File: src/rtl/icache_direct_mapped.sv
// Blocking read-only direct-mapped instruction cache, 256-bit lines, flop storage.
// One fetch in flight; misses pull a full line from the cacheline adaptor.
module icache_direct_mapped #(
    parameter int SETS = 16
) (
    input  logic         clk,
    input  logic         rst,
    input  logic         ufp_read,
    input  logic [31:0]  ufp_addr,
    input  logic         kill,
    output logic [31:0]  ufp_rdata,
    output logic         ufp_resp,
    output logic [31:0]  dfp_addr,
    output logic         dfp_read,
    input  logic [255:0] dfp_rdata,
    input  logic         dfp_resp
);
    localparam int IDX_W = $clog2(SETS);
    localparam int TAG_W = 27 - IDX_W;

    typedef enum logic [1:0] {IDLE, LOOKUP, FILL} state_t;

    state_t             state;
    state_t             next_state;
    logic [31:0]        req_addr;
    logic               drop;
    logic [SETS-1:0]    valid;
    logic [TAG_W-1:0]   tags  [SETS];
    logic [255:0]       lines [SETS];

    logic [IDX_W-1:0]   idx;
    logic [TAG_W-1:0]   req_tag;
    logic [2:0]         word;
    logic               hit;
    logic               latch;
    logic               install;

    assign idx     = req_addr[5 +: IDX_W];
    assign req_tag = req_addr[31 -: TAG_W];
    assign word    = req_addr[4:2];
    assign hit     = valid[idx] && (tags[idx] == req_tag);

    // A new address is taken from IDLE, or from LOOKUP once the current fetch is done or killed.
    assign latch   = ufp_read && ((state == IDLE) || ((state == LOOKUP) && (kill || hit)));
    assign install = (state == FILL) && dfp_resp;

    always_ff @(posedge clk) begin
        if (rst) state <= IDLE;
        else     state <= next_state;
    end

    always_comb begin
        next_state = state;
        case (state)
            IDLE:    if (ufp_read) next_state = LOOKUP;
            LOOKUP: begin
                if (kill || hit) next_state = ufp_read ? LOOKUP : IDLE;
                else             next_state = FILL;
            end
            FILL: begin
                if (dfp_resp) next_state = (!kill && !drop) ? LOOKUP : IDLE;
            end
            default: next_state = IDLE;
        endcase
    end

    always_comb begin
        ufp_resp  = 1'b0;
        ufp_rdata = '0;
        dfp_read  = 1'b0;
        dfp_addr  = '0;
        if (!rst) begin
            case (state)
                LOOKUP: begin
                    if (hit && !kill) begin
                        ufp_resp  = 1'b1;
                        ufp_rdata = lines[idx][{word, 5'b00000} +: 32];
                    end
                end
                FILL: begin
                    dfp_read = 1'b1;
                    dfp_addr = {req_addr[31:5], 5'b00000};
                end
                default: ;
            endcase
        end
    end

    always_ff @(posedge clk) begin
        if (rst) begin
            req_addr <= '0;
            drop     <= 1'b0;
            valid    <= '0;
        end else begin
            if (latch) begin
                req_addr <= ufp_addr;
                drop     <= 1'b0;
            end
            // A kill cannot abort the adaptor, so remember it until the fill lands.
            if (state == FILL) begin
                if (dfp_resp) begin
                    valid[idx] <= 1'b1;
                    drop       <= 1'b0;
                end else if (kill) begin
                    drop <= 1'b1;
                end
            end
        end
    end

    always_ff @(posedge clk) begin
        if (install) begin
            tags[idx]  <= req_tag;
            lines[idx] <= dfp_rdata;
        end
    end

    always_ff @(posedge clk) begin
        if (!rst && state == FILL)   assert (!ufp_read);
        if (!rst && state == LOOKUP) assert (req_addr[1:0] == 2'b00);
    end
endmodule
File: config.mk
export PLATFORM = ihp-sg13g2
export DESIGN_NAME = icache_direct_mapped
export DESIGN_NICKNAME = d
export VERILOG_FILES = /design/src/rtl/icache_direct_mapped.sv
export SDC_FILE = /design/constraint.sdc
export NUM_CORES = 2
export LEC_CHECK = 0
export BUFFER_PORTS_ARGS = -buffer_cell sg13g2_buf_2
export CAP_MARGIN = 20
export CORE_ASPECT_RATIO = 0.8
export CORE_MARGIN = 18
export CORE_UTILIZATION = 30
export DETAILED_ROUTE_END_ITERATION = 6
export SETUP_SLACK_MARGIN = 0.4
export SYNTH_ARGS = -nofsm -noshare
export SYNTH_HDL_FRONTEND = slang
export SYNTH_MEMORY_MAX_BITS = 65536
export SYNTH_SLANG_ARGS = --single-unit
File: constraint.sdc
create_clock -name clk -period 2.58 [get_ports clk]
set_input_delay 0.258 -clock clk [delete_from_list [all_inputs] [get_ports clk]]
set_output_delay 0.258 -clock clk [all_outputs]
set_load 0.05 [all_outputs]
File: ihp-sg13g2_excerpts/config.mk
# Some lines of ihp-sg13g2/config.mk
# A value set with ?= is a default, which the design's own settings replace.
export DONT_USE_CELLS += \
sg13g2_lgcp_1 \
sg13g2_sighold \
sg13g2_slgcp_1 \
sg13g2_dfrbp_2
export IO_PLACER_V ?= Metal2
export IO_PLACER_H ?= Metal3
export CORE_MARGIN ?= 17.5
export PLACE_DENSITY ?= 0.65
export MIN_ROUTING_LAYER    ?= Metal2
export MAX_ROUTING_LAYER    ?= Metal5
File: ihp-sg13g2_excerpts/tech.lef
# Some lines of ihp-sg13g2/lef/sg13g2_tech.lef
LAYER Metal1
  TYPE ROUTING ;
  DIRECTION HORIZONTAL ;
  PITCH 0.42 ;
  WIDTH 0.16 ;
END Metal1
LAYER Metal2
  TYPE ROUTING ;
  DIRECTION VERTICAL ;
  PITCH 0.48 ;
  WIDTH 0.20 ;
END Metal2
LAYER Metal3
  TYPE ROUTING ;
  DIRECTION HORIZONTAL ;
  PITCH 0.42 ;
  WIDTH 0.20 ;
END Metal3
LAYER Metal4
  TYPE ROUTING ;
  DIRECTION VERTICAL ;
  PITCH 0.48 ;
  WIDTH 0.20 ;
END Metal4
LAYER Metal5
  TYPE ROUTING ;
  DIRECTION HORIZONTAL ;
  PITCH 0.42 ;
  WIDTH 0.20 ;
END Metal5
# Some lines of ihp-sg13g2/lef/sg13g2_stdcell.lef
SITE CoreSite
  CLASS CORE ;
  SIZE 0.48 BY 3.78 ;
END CoreSite
File: ihp-sg13g2_excerpts/setRC.tcl
# Some lines of ihp-sg13g2/setRC.tcl
# kohm/um and pF/um, for estimates until the routed wires are extracted.
set_layer_rc -layer Metal2 -resistance 2.53519E-03 -capacitance 1.69121E-04
set_layer_rc -layer Metal3 -resistance 1.54329E-03 -capacitance 1.82832E-04
set_layer_rc -layer Metal4 -resistance 6.31424E-04 -capacitance 1.66454E-04
set_layer_rc -layer Metal5 -resistance 6.84051E-04 -capacitance 8.57431E-05
set_wire_rc -signal -resistance 2.07259E-03 -capacitance 1.73072E-04
set_wire_rc -clock -resistance 2.48603E-03 -capacitance 1.44812E-04
File: ihp-sg13g2_excerpts/cells.lib
/* Excerpt of the cell library that the flow read, with its values unchanged. It holds, for a
   selection of cell families, the type with the most total area after synthesis. Some cells of the
   worst setup path after layout are included. Some of that path's arcs have their delay table, with
   only the index points near the path's slews and loads. Everything else is left out. */
/* ihp-sg13g2/lib/sg13g2_stdcell_typ_1p20V_25C.lib */
library (sg13g2_stdcell_typ_1p20V_25C) {
  delay_model : table_lookup;
  capacitive_load_unit (1,pf);
  leakage_power_unit : "1pW";
  time_unit : "1ns";
  voltage_unit : "1V";
  nom_temperature : 25;
  nom_voltage : 1.2;
  operating_conditions (sg13g2_stdcell_typ_1p20V_25C) {
    process : 1;
    temperature : 25;
    voltage : 1.2;
  }
  lu_table_template (TIMING_DELAY_7x7ds1) {
    variable_1 : input_net_transition;
    variable_2 : total_output_net_capacitance;
  }
  cell (sg13g2_a21oi_1) {
    area : 9.072;
    cell_leakage_power : 114.477;
    pin (Y) {
      direction : "output";
      function : "!((A1*A2)+B1)";
      max_capacitance : 0.3;
    }
    pin (A1) {
      direction : "input";
      capacitance : 0.00301392;
      rise_capacitance : 0.00298592;
      fall_capacitance : 0.00304192;
    }
    pin (A2) {
      direction : "input";
      capacitance : 0.00304949;
      rise_capacitance : 0.00309582;
      fall_capacitance : 0.00300316;
    }
    pin (B1) {
      direction : "input";
      capacitance : 0.00287829;
      rise_capacitance : 0.0029488;
      fall_capacitance : 0.00280779;
    }
  }
  cell (sg13g2_buf_16) {
    area : 45.36;
    pin (X) {
      direction : "output";
      function : "A";
      max_capacitance : 4.8;
      timing () {
        related_pin : "A";
        timing_sense : positive_unate;
        timing_type : combinational;
        cell_rise (TIMING_DELAY_7x7ds1) {
          index_1 ("0.0966, 0.174");
          index_2 ("0.001, 0.3744");
          values ( \
            "0.09361, 0.168776", \
            "0.118026, 0.195208" \
          );
        }
      }
    }
    pin (A) {
      direction : "input";
      capacitance : 0.0170499;
      rise_capacitance : 0.0173358;
      fall_capacitance : 0.016764;
    }
  }
  cell (sg13g2_buf_2) {
    area : 9.072;
    cell_leakage_power : 181.545;
    pin (X) {
      direction : "output";
      function : "A";
      max_capacitance : 0.6;
    }
    pin (A) {
      direction : "input";
      capacitance : 0.00261926;
      rise_capacitance : 0.002663;
      fall_capacitance : 0.00257552;
    }
  }
  cell (sg13g2_dfrbpq_1) {
    area : 48.9888;
    cell_leakage_power : 510.516;
    pin (Q) {
      direction : "output";
      function : "IQ";
      max_capacitance : 0.3;
    }
    pin (CLK) {
      direction : "input";
      capacitance : 0.00276968;
      rise_capacitance : 0.00296935;
      fall_capacitance : 0.00253673;
    }
    pin (D) {
      direction : "input";
      capacitance : 0.00141962;
      rise_capacitance : 0.00140953;
      fall_capacitance : 0.00142972;
    }
    pin (RESET_B) {
      direction : "input";
      capacitance : 0.00508666;
      rise_capacitance : 0.00509659;
      fall_capacitance : 0.00507838;
    }
    ff (IQ,IQN) {
      clear : "RESET_B'";
      clocked_on : "CLK";
      next_state : "D";
    }
  }
  cell (sg13g2_mux2_1) {
    area : 18.144;
    cell_leakage_power : 246.339;
    pin (X) {
      direction : "output";
      function : "(!S*A0)+(S*A1)";
      max_capacitance : 0.3;
    }
    pin (A0) {
      direction : "input";
      capacitance : 0.00278055;
      rise_capacitance : 0.00282301;
      fall_capacitance : 0.00273808;
    }
    pin (A1) {
      direction : "input";
      capacitance : 0.00288461;
      rise_capacitance : 0.0029269;
      fall_capacitance : 0.00284232;
    }
    pin (S) {
      direction : "input";
      capacitance : 0.00505031;
      rise_capacitance : 0.00509659;
      fall_capacitance : 0.00500403;
    }
  }
  cell (sg13g2_mux4_1) {
    area : 38.1024;
    pin (X) {
      direction : "output";
      function : "(A0*(!S0*!S1))+(A1*(S0*!S1))+(A2*(!S0*S1))+(A3*(S0*S1))";
      max_capacitance : 0.3;
      timing () {
        related_pin : "A0";
        timing_sense : positive_unate;
        timing_type : combinational;
        cell_fall (TIMING_DELAY_7x7ds1) {
          index_1 ("0.0186, 0.0966");
          index_2 ("0.001, 0.0234");
          values ( \
            "0.160107, 0.239196", \
            "0.191998, 0.271473" \
          );
        }
      }
    }
    pin (A0) {
      direction : "input";
      capacitance : 0.0027824;
      rise_capacitance : 0.00282588;
      fall_capacitance : 0.00273892;
    }
    pin (A1) {
      direction : "input";
      capacitance : 0.00275974;
      rise_capacitance : 0.00280055;
      fall_capacitance : 0.00271894;
    }
    pin (A2) {
      direction : "input";
      capacitance : 0.00278105;
      rise_capacitance : 0.0028228;
      fall_capacitance : 0.0027393;
    }
    pin (A3) {
      direction : "input";
      capacitance : 0.00284281;
      rise_capacitance : 0.00288339;
      fall_capacitance : 0.00280222;
    }
    pin (S0) {
      direction : "input";
      capacitance : 0.00824878;
      rise_capacitance : 0.00983066;
      fall_capacitance : 0.0066669;
    }
    pin (S1) {
      direction : "input";
      capacitance : 0.00501805;
      rise_capacitance : 0.0050733;
      fall_capacitance : 0.0049628;
    }
  }
  cell (sg13g2_nand4_1) {
    area : 10.8864;
    pin (Y) {
      direction : "output";
      function : "!(A*B*C*D)";
      max_capacitance : 0.3;
      timing () {
        related_pin : "C";
        timing_sense : negative_unate;
        timing_type : combinational;
        cell_fall (TIMING_DELAY_7x7ds1) {
          index_1 ("0.0186, 0.0966");
          index_2 ("0.039, 0.0648");
          values ( \
            "0.379621, 0.581898", \
            "0.410026, 0.612881" \
          );
        }
      }
    }
    pin (A) {
      direction : "input";
      capacitance : 0.00287103;
      rise_capacitance : 0.00290247;
      fall_capacitance : 0.00283958;
    }
    pin (B) {
      direction : "input";
      capacitance : 0.00301034;
      rise_capacitance : 0.00310698;
      fall_capacitance : 0.00291369;
    }
    pin (C) {
      direction : "input";
      capacitance : 0.00302907;
      rise_capacitance : 0.00313842;
      fall_capacitance : 0.00291972;
    }
    pin (D) {
      direction : "input";
      capacitance : 0.00299934;
      rise_capacitance : 0.00312127;
      fall_capacitance : 0.00287742;
    }
  }
  cell (sg13g2_nor2_2) {
    area : 10.8864;
    pin (Y) {
      direction : "output";
      function : "!(A+B)";
      max_capacitance : 0.3;
      timing () {
        related_pin : "A";
        timing_sense : negative_unate;
        timing_type : combinational;
        cell_rise (TIMING_DELAY_7x7ds1) {
          index_1 ("0.0186, 0.0966");
          index_2 ("0.001, 0.0234");
          values ( \
            "0.0393946, 0.106203", \
            "0.0627281, 0.136898" \
          );
        }
      }
    }
    pin (A) {
      direction : "input";
      capacitance : 0.00580332;
      rise_capacitance : 0.0057576;
      fall_capacitance : 0.00584904;
    }
    pin (B) {
      direction : "input";
      capacitance : 0.00560432;
      rise_capacitance : 0.00575112;
      fall_capacitance : 0.00545751;
    }
  }
  cell (sg13g2_nor2b_1) {
    area : 9.072;
    cell_leakage_power : 130.258;
    pin (Y) {
      direction : "output";
      function : "!(A+!B_N)";
      max_capacitance : 0.3;
    }
    pin (A) {
      direction : "input";
      capacitance : 0.00292348;
      rise_capacitance : 0.00299738;
      fall_capacitance : 0.00284958;
    }
    pin (B_N) {
      direction : "input";
      capacitance : 0.00226593;
      rise_capacitance : 0.00229613;
      fall_capacitance : 0.00223574;
    }
  }
  cell (sg13g2_or4_1) {
    area : 14.5152;
    pin (X) {
      direction : "output";
      function : "(A+B+C+D)";
      max_capacitance : 0.3;
      timing () {
        related_pin : "D";
        timing_sense : positive_unate;
        timing_type : combinational;
        cell_fall (TIMING_DELAY_7x7ds1) {
          index_1 ("0.0966, 0.174, 0.3294");
          index_2 ("0.001, 0.0234");
          values ( \
            "0.166576, 0.253652", \
            "0.190548, 0.278023", \
            "0.228767, 0.317814" \
          );
        }
      }
    }
    pin (A) {
      direction : "input";
      capacitance : 0.00258785;
      rise_capacitance : 0.00260102;
      fall_capacitance : 0.00257468;
    }
    pin (B) {
      direction : "input";
      capacitance : 0.00249715;
      rise_capacitance : 0.00253225;
      fall_capacitance : 0.00246206;
    }
    pin (C) {
      direction : "input";
      capacitance : 0.00246439;
      rise_capacitance : 0.00251537;
      fall_capacitance : 0.00241342;
    }
    pin (D) {
      direction : "input";
      capacitance : 0.00238229;
      rise_capacitance : 0.00248657;
      fall_capacitance : 0.00227801;
    }
  }
}
======== After elaboration in Yosys (flattened, before gate mapping) ========
Memory sizes are Yosys's and may differ from the RTL's. A register that Yosys moved wholly into a read port is not among the register bits.
Index checks and enable logic that the tools add are counted.
cells by class
  magnitude comparators ................... 2
  eq/ne operators ......................... 5
  shifts and indexed selects .............. 1
  multiplexer cells ....................... 30
  bitwise operators ....................... 1
  reductions and logical operators ........ 14
operators by type and width
  kind                                                                   count
  256-bit by 9-bit indexed part select with 32-bit output                1
  32-bit two-way mux                                                     5
  23-bit equality test                                                   1
  4-bit two-way mux                                                      4
  16-bit bitwise OR                                                      1
  1-bit two-way mux                                                      15
  1-bit logical AND                                                      7
  2-bit two-way mux                                                      3
  2-bit case mux with 3 select lines                                     1
  4-bit by 5-bit < comparator with 1-bit output, second input constant   1
  1-bit binary-select mux with 4-bit select                              1
  1-bit demux with 4-bit select                                          1
  4-bit by 1-bit >= comparator with 1-bit output, second input constant  1
  2-bit inequality test, second input constant                           2
  2-bit AND reduction                                                    2
  2-bit by 1-bit equality test with 1-bit output, second input constant  1
  2-bit equality test, second input constant                             1
  1-bit logical NOT                                                      2
  2-bit logical NOT                                                      1
  1-bit logical OR                                                       2
word-level totals
  register bits ........................... 51
  memory bits (writable) .................. 4,464
  input port bits ......................... 293
  output and inout bits ................... 66
  logic and storage cells ................. 59
  memories ................................ 2
memories
  memory  words  width  read ports  clocked after Yosys merged registers in  wr ports  line  source
  lines   16     256    1           1                                        1         29    logic [255:0] lines [SETS];
  tags    16     23     1           1                                        1         28    logic [TAG_W-1:0] tags [SETS];

======== Logic depth before layout (Yosys ltp) ========
  depth in word-level cells ............... 11
  depth in mapped cells ................... 16

======== Worst setup path before layout ========
No wires, ideal clock.
  kind .................................... register to output
  from .................................... register with a tool-made name
  to ...................................... output port ufp_rdata[10]
  data arrival time ....................... 2.048 ns
  required time ........................... 2.322 ns
  slack ................................... 0.274 ns
  cell stages (with the launch flop) ...... 15
  path buffers ............................ 6
  cell sequence ........................... dfrbpq_1 buf_16 buf_16 buf_16 buf_8 mux4_1 mux4_1 xnor2_1 nand4_1 or4_1 nor3_2 nand4_1 buf_4 buf_8 nor2_1
RTL lines
  item              line  source
  end: declaration  11    output logic [31:0] ufp_rdata,

======== Use of the excerpt's cells after synthesis ========
instances and area
  library cell                   count   total area (um2)
  dfrbpq_1                       4,517   221,282.4
  mux2_1                         4,593   83,335.4
  mux4_1                         1,405   53,533.9
  buf_2                          713     6,468.3
  nor2b_1                        98      889.1
  a21oi_1                        57      517.1
  buf_16                         11      499.0
  nor2_2                         19      206.8
  nand4_1                        7       76.2
  or4_1                          2       29.0
  types not in the excerpt (30)  1,094   10,082.5
  all cells                      12,516  376,919.7

======== Slew, load and delay along the final worst setup path ========
Extracted parasitics: loads include the wires, and delays are computed at the effective capacitance, not at the whole load.
start of the path
  kind .................................... register to output
  launch clock arrival .................... 0.5819 ns
arc by arc
  library cell  arc       edges         wire delay to the input (ns)  slew at the input (ns)  fanout  output load (pF)  arc delay (ns)  output arrival (ns)
  dfrbpq_2      CLK -> Q  rise -> rise  0.0000                        0.0236                  2       0.0438            0.2360          0.8179
  buf_16        A -> X    rise -> rise  0.0017                        0.0988                  7       0.1247            0.1162          0.9357
  buf_1         A -> X    rise -> rise  0.0024                        0.0464                  2       0.0140            0.0995          1.0377
  buf_1         A -> X    rise -> rise  0.0001                        0.0651                  2       0.0164            0.1148          1.1526
  mux4_1        S0 -> X   rise -> fall  0.0002                        0.0750                  1       0.0066            0.2435          1.3963
  mux4_1        A0 -> X   fall -> fall  0.0001                        0.0477                  1       0.0166            0.2269          1.6233
  xnor2_1       A -> Y    fall -> rise  0.0004                        0.0812                  2       0.0183            0.1812          1.8048
  nand4_1       A -> Y    rise -> fall  0.0005                        0.1903                  1       0.0066            0.1556          1.9608
  or4_1         D -> X    fall -> fall  0.0001                        0.1285                  1       0.0080            0.2037          2.1646
  nor3_2        C -> Y    fall -> rise  0.0001                        0.0566                  1       0.0066            0.0832          2.2480
  nand4_1       C -> Y    rise -> fall  0.0001                        0.0871                  1       0.0419            0.4275          2.6755
  buf_8         A -> X    fall -> fall  0.0026                        0.4793                  2       0.1134            0.2239          2.9020
  buf_16        A -> X    fall -> fall  0.0114                        0.0787                  5       0.1095            0.1060          3.0194
  buf_16        A -> X    fall -> fall  0.0133                        0.0451                  8       0.0579            0.0855          3.1182
  nor2_2        A -> Y    fall -> rise  0.0016                        0.0270                  1       0.0128            0.0775          3.1973
  buf_8         A -> X    rise -> rise  0.0002                        0.0947                  1       0.0525            0.1129          3.3104
end of the path
  data arrival time ....................... 3.3111 ns
  required time ........................... 2.3220 ns
  slack ................................... -0.9891 ns

==> run summary <==
================================================================================
Status ............................................................ finished, violations left
Violations in the final reports ................................... fanout limit, setup timing
Synth Register Bits ...............................................         4517
DRT Pass-1 Iters ..................................................            5
Data required time of the critical path ...........................      2.32 ns
Violation count after the first detailed-route iteration ..........         4211
Number of I/O pins ................................................          359
Final routed wirelength across all metal layers ...................    850000 um
Share of post-route cells with drive strength above 1 .............        12.1%
Post-Synthesis Cells ..............................................        12500
Clock buffer count from CTS .......................................          763
Peak fanout along the critical path ...............................            8
Number of maximum-capacitance constraint violations ...............            0
Commonest cells in the synthesized netlist ........................ mux2_1, dfrbpq_1, mux4_1
Post-Route Hold Slack .............................................     0.286 ns
Sequential cell area ..............................................  221000 um^2
# fillers .........................................................        72700
Clock sink count ..................................................         4517
Leakage power of the design .......................................      52.3 uW
Mean instance size in the synthesized netlist .....................    30.1 um^2
Final weighted congestion in routability-driven placement .........        0.468
Total count of hold-check failures in the final report ............            0
Worst Path Class, Setup ...........................................   reg -> out
Shortest period the worst path allows .............................      3.57 ns
Row count .........................................................          264
Post-DR wirelength/cell ...........................................      43.5 um
Synth area leader .................................................     dfrbpq_1
Buffers from clock root to sink, at most ..........................            5
Depth of the CTS H-tree ...........................................            7
Count of placed standard cells including taps .....................        18300
Class of the tightest hold or removal check .......................    in -> reg
Initial core utilization ..........................................        30.1%
Horiz. Die Dim ....................................................      1290 um
Global-route total usage across every layer .......................        7.94%
Number of nets in the finished design .............................        19800
Worst relative slew slack .........................................        80.9%
Slowest-stage cell, CP ............................................      nand4_1
Count leader, synth ...............................................       mux2_1
Leading post-synthesis cells by cell area ......................... dfrbpq_1, mux2_1, mux4_1
Cell area after placement .........................................  426000 um^2
Post-synthesis instance area ......................................  377000 um^2
Worst ir drop on vdd ..............................................     19900 uV
Number of antenna-violating nets in the routed design .............            0
Cell Chain, Critical Path ......................................... buf_16 > buf_1 > buf_1 > mux4_1 > mux4_1 > xnor2_1 > nand4_1 > or4_1 > nor3_2 > nand4_1 > buf_8 > buf_16 > buf_16 > nor2_2 > buf_8
Total number of tap cells .........................................            0
Post-route standard cell area excluding fillers ...................  471000 um^2
Number of antenna violations at the first check in global routing .          156
RSZ-0062 raised after global routing ..............................          yes
Half-perimeter wire length after detailed placement ...............    655000 um
CTS clock-pin slew for the worst setup and hold paths .............      0.02 ns
Total via count in the routed design ..............................       118000
Final cycle utilization of the critical path ......................         138%
Critical path launch point type ...................................         flop
First-pass GRT wire length ........................................   1200000 um
Root Driver .......................................................       buf_16
Worst-Margin Slew .................................................     0.479 ns
Final Setup Violations ............................................           70
Buffering stage count on the worst path with inverters included ...            7
Grt ovf ...........................................................            0
Clock insertion delay at the later pin of the skew report .........      0.61 ns
Multi-input gate area in the final layout .........................  142000 um^2
Worst Setup End Kind ..............................................  output port
CTS tree ..........................................................        built
Fraction of post-synthesis cell area in the top cell type by area .        58.7%
Remaining routing DRC violations ..................................            0
CP most frequent cell .............................................       buf_16
Number of global-route vias before repair .........................       133000
Die Y-Extent ......................................................      1040 um
Fraction of the yosys area taken by sequential cells ..............        58.7%
Number of max-fanout violations in the final report ...............            4
Largest stage delay, worst path ...................................      0.43 ns
Yosys cell types ..................................................           40
Core region area .................................................. 1250000 um^2
Area added between synthesis and finish ...........................        24.9%
Family with the most delay on the worst path ...................... simple AND/OR/NAND/NOR gates
Yosys synthesis warning count .....................................            1
Maximum frequency from static timing analysis .....................    0.280 GHz
Final Max Slew Viols ..............................................            0
CP Data Arrival Time ..............................................      3.31 ns
Maximum number of pins on one net before global-route repair ......           17
Non-filler cells in the finished layout ...........................        19600
Predominant post-synthesis flop cell ..............................     dfrbpq_1
Die Area .......................................................... 1340000 um^2
Setup Skew ........................................................    0.0258 ns
Via density per instance ..........................................         6.03
Post-route total power ............................................    182000 uW
Pwr per Cell Area .................................................  387 nW/um^2
Number of buffers inserted by port buffering ......................          351
Setup WS post-layout ..............................................    -0.989 ns
================================================================================
[placed cells by master (no fill, tap or decap), types with 55 or more instances in the layout]
cell type / instances
a21oi_1: 55
buf_1: 1358
buf_16: 863
buf_2: 790
buf_4: 224
buf_8: 416
dfrbpq_1: 4515
dlygate4sd3_1: 345
mux2_1: 4593
mux4_1: 1405
nor2_1: 84
nor2b_1: 97
tiehi: 4517
[through the flow]
step | util, % | TNS, ns | setup slack, ns
2_1_floorplan | - | 0 | 0.274
4_1_cts | 37.6 | -57.88 | -1.45
6_report | 37.7 | -44.59 | -0.989
3_5_place_dp | 34.1 | -37.59 | -0.746
3_3_place_gp | 34.1 | -41.50 | -0.754
5_1_grt | 37.7 | -67.43 | -1.52
[cells by family (layout without fill, tap and decap cells)]
logic type                Yosys count  after routing  synth area share, %
DFF                              4517           4517                 58.7
xor gates and xnor gates           25             25               0.0963
AOI/OAI and AO/OA                 105            105                0.266
other                               2           4544              0.00385
buffers and inverters            1508           4005                 3.76
muxes                            5999           5999                 36.3
and+or+nand+nor                   360            360                0.850
[power by group]
group          switching, uW  internal [uW]  total [uW]
sequential              1020          98800       99800
combinational           5630           7700       13300
clock                  22800          46200       69000
total                  29500         153000      182000
[worst reg2reg max path, stage delays in order (launching register included)]
cell and delay (ns):
dfrbpq_2 0.23, buf_16 0.11, buf_8 0.09, buf_16 0.09, buf_8 0.09, mux2_1 0.14
mux4_1 0.24, buf_2 0.12, o21ai_1 0.09, o21ai_1 0.17, buf_1 0.11, buf_1 0.07
nand3b_1 0.13, nor4_2 0.13, nand4_1 0.34, buf_4 0.18, a21oi_2 0.18, buf_1 0.13
buf_2 0.09, mux2_1 0.17
[state kept, by name, summed over array words and instances, names as in the netlist, named ones only]
| name | count |
|---|---|
| tags | 368 |
| valid | 16 |
| state | 2 |
| drop | 1 |
| req_addr | 30 |
| lines | 4096 |
[area by class of cell]
class,count,share of cell area [%]
Tie cell,4522,6.97
Multi-Input combinational cell,6489,30.1
Inverter,9,0.0146
Antenna cell,22,0.0254
Timing Repair Buffer,3176,8.01
Sequential cell,4517,47.0
Clock buffer,820,7.89
[per-layer routing]
| layer | routed length, um | up-vias | GRT usage, % |
|---|---|---|---|
| Metal1 | - | 61200 | - |
| Metal2 | 417000 | 55500 | 17.1 |
| Metal3 | 426000 | 919 | 14.7 |
| Metal4 | 5460 | 204 | 0.0281 |
| Metal5 | 1480 | - | 0 |
[final timing paths]
path                                     start            end  slack (ns)  cells past startpoint
worst min register to register        valid[9]       valid[9]        0.30                      2
worst max-delay path                      flop  ufp_rdata[23]       -0.99                     15
worst max register to register            flop    req_addr[7]       -0.39                     19
worst min-delay path            dfp_rdata[176]  lines[3][176]        0.29                      3
[timing repair]
item                       4_1_cts  5_1_grt
pin swaps                       26        6
gates cloned                     0        0
setup endpoints to repair      551     1213
hold buffers                   345        0
gates resized for setup        152       32
hold endpoints to repair      3753        0
setup buffers                   19        8
(Power assumes the default switching activity.)
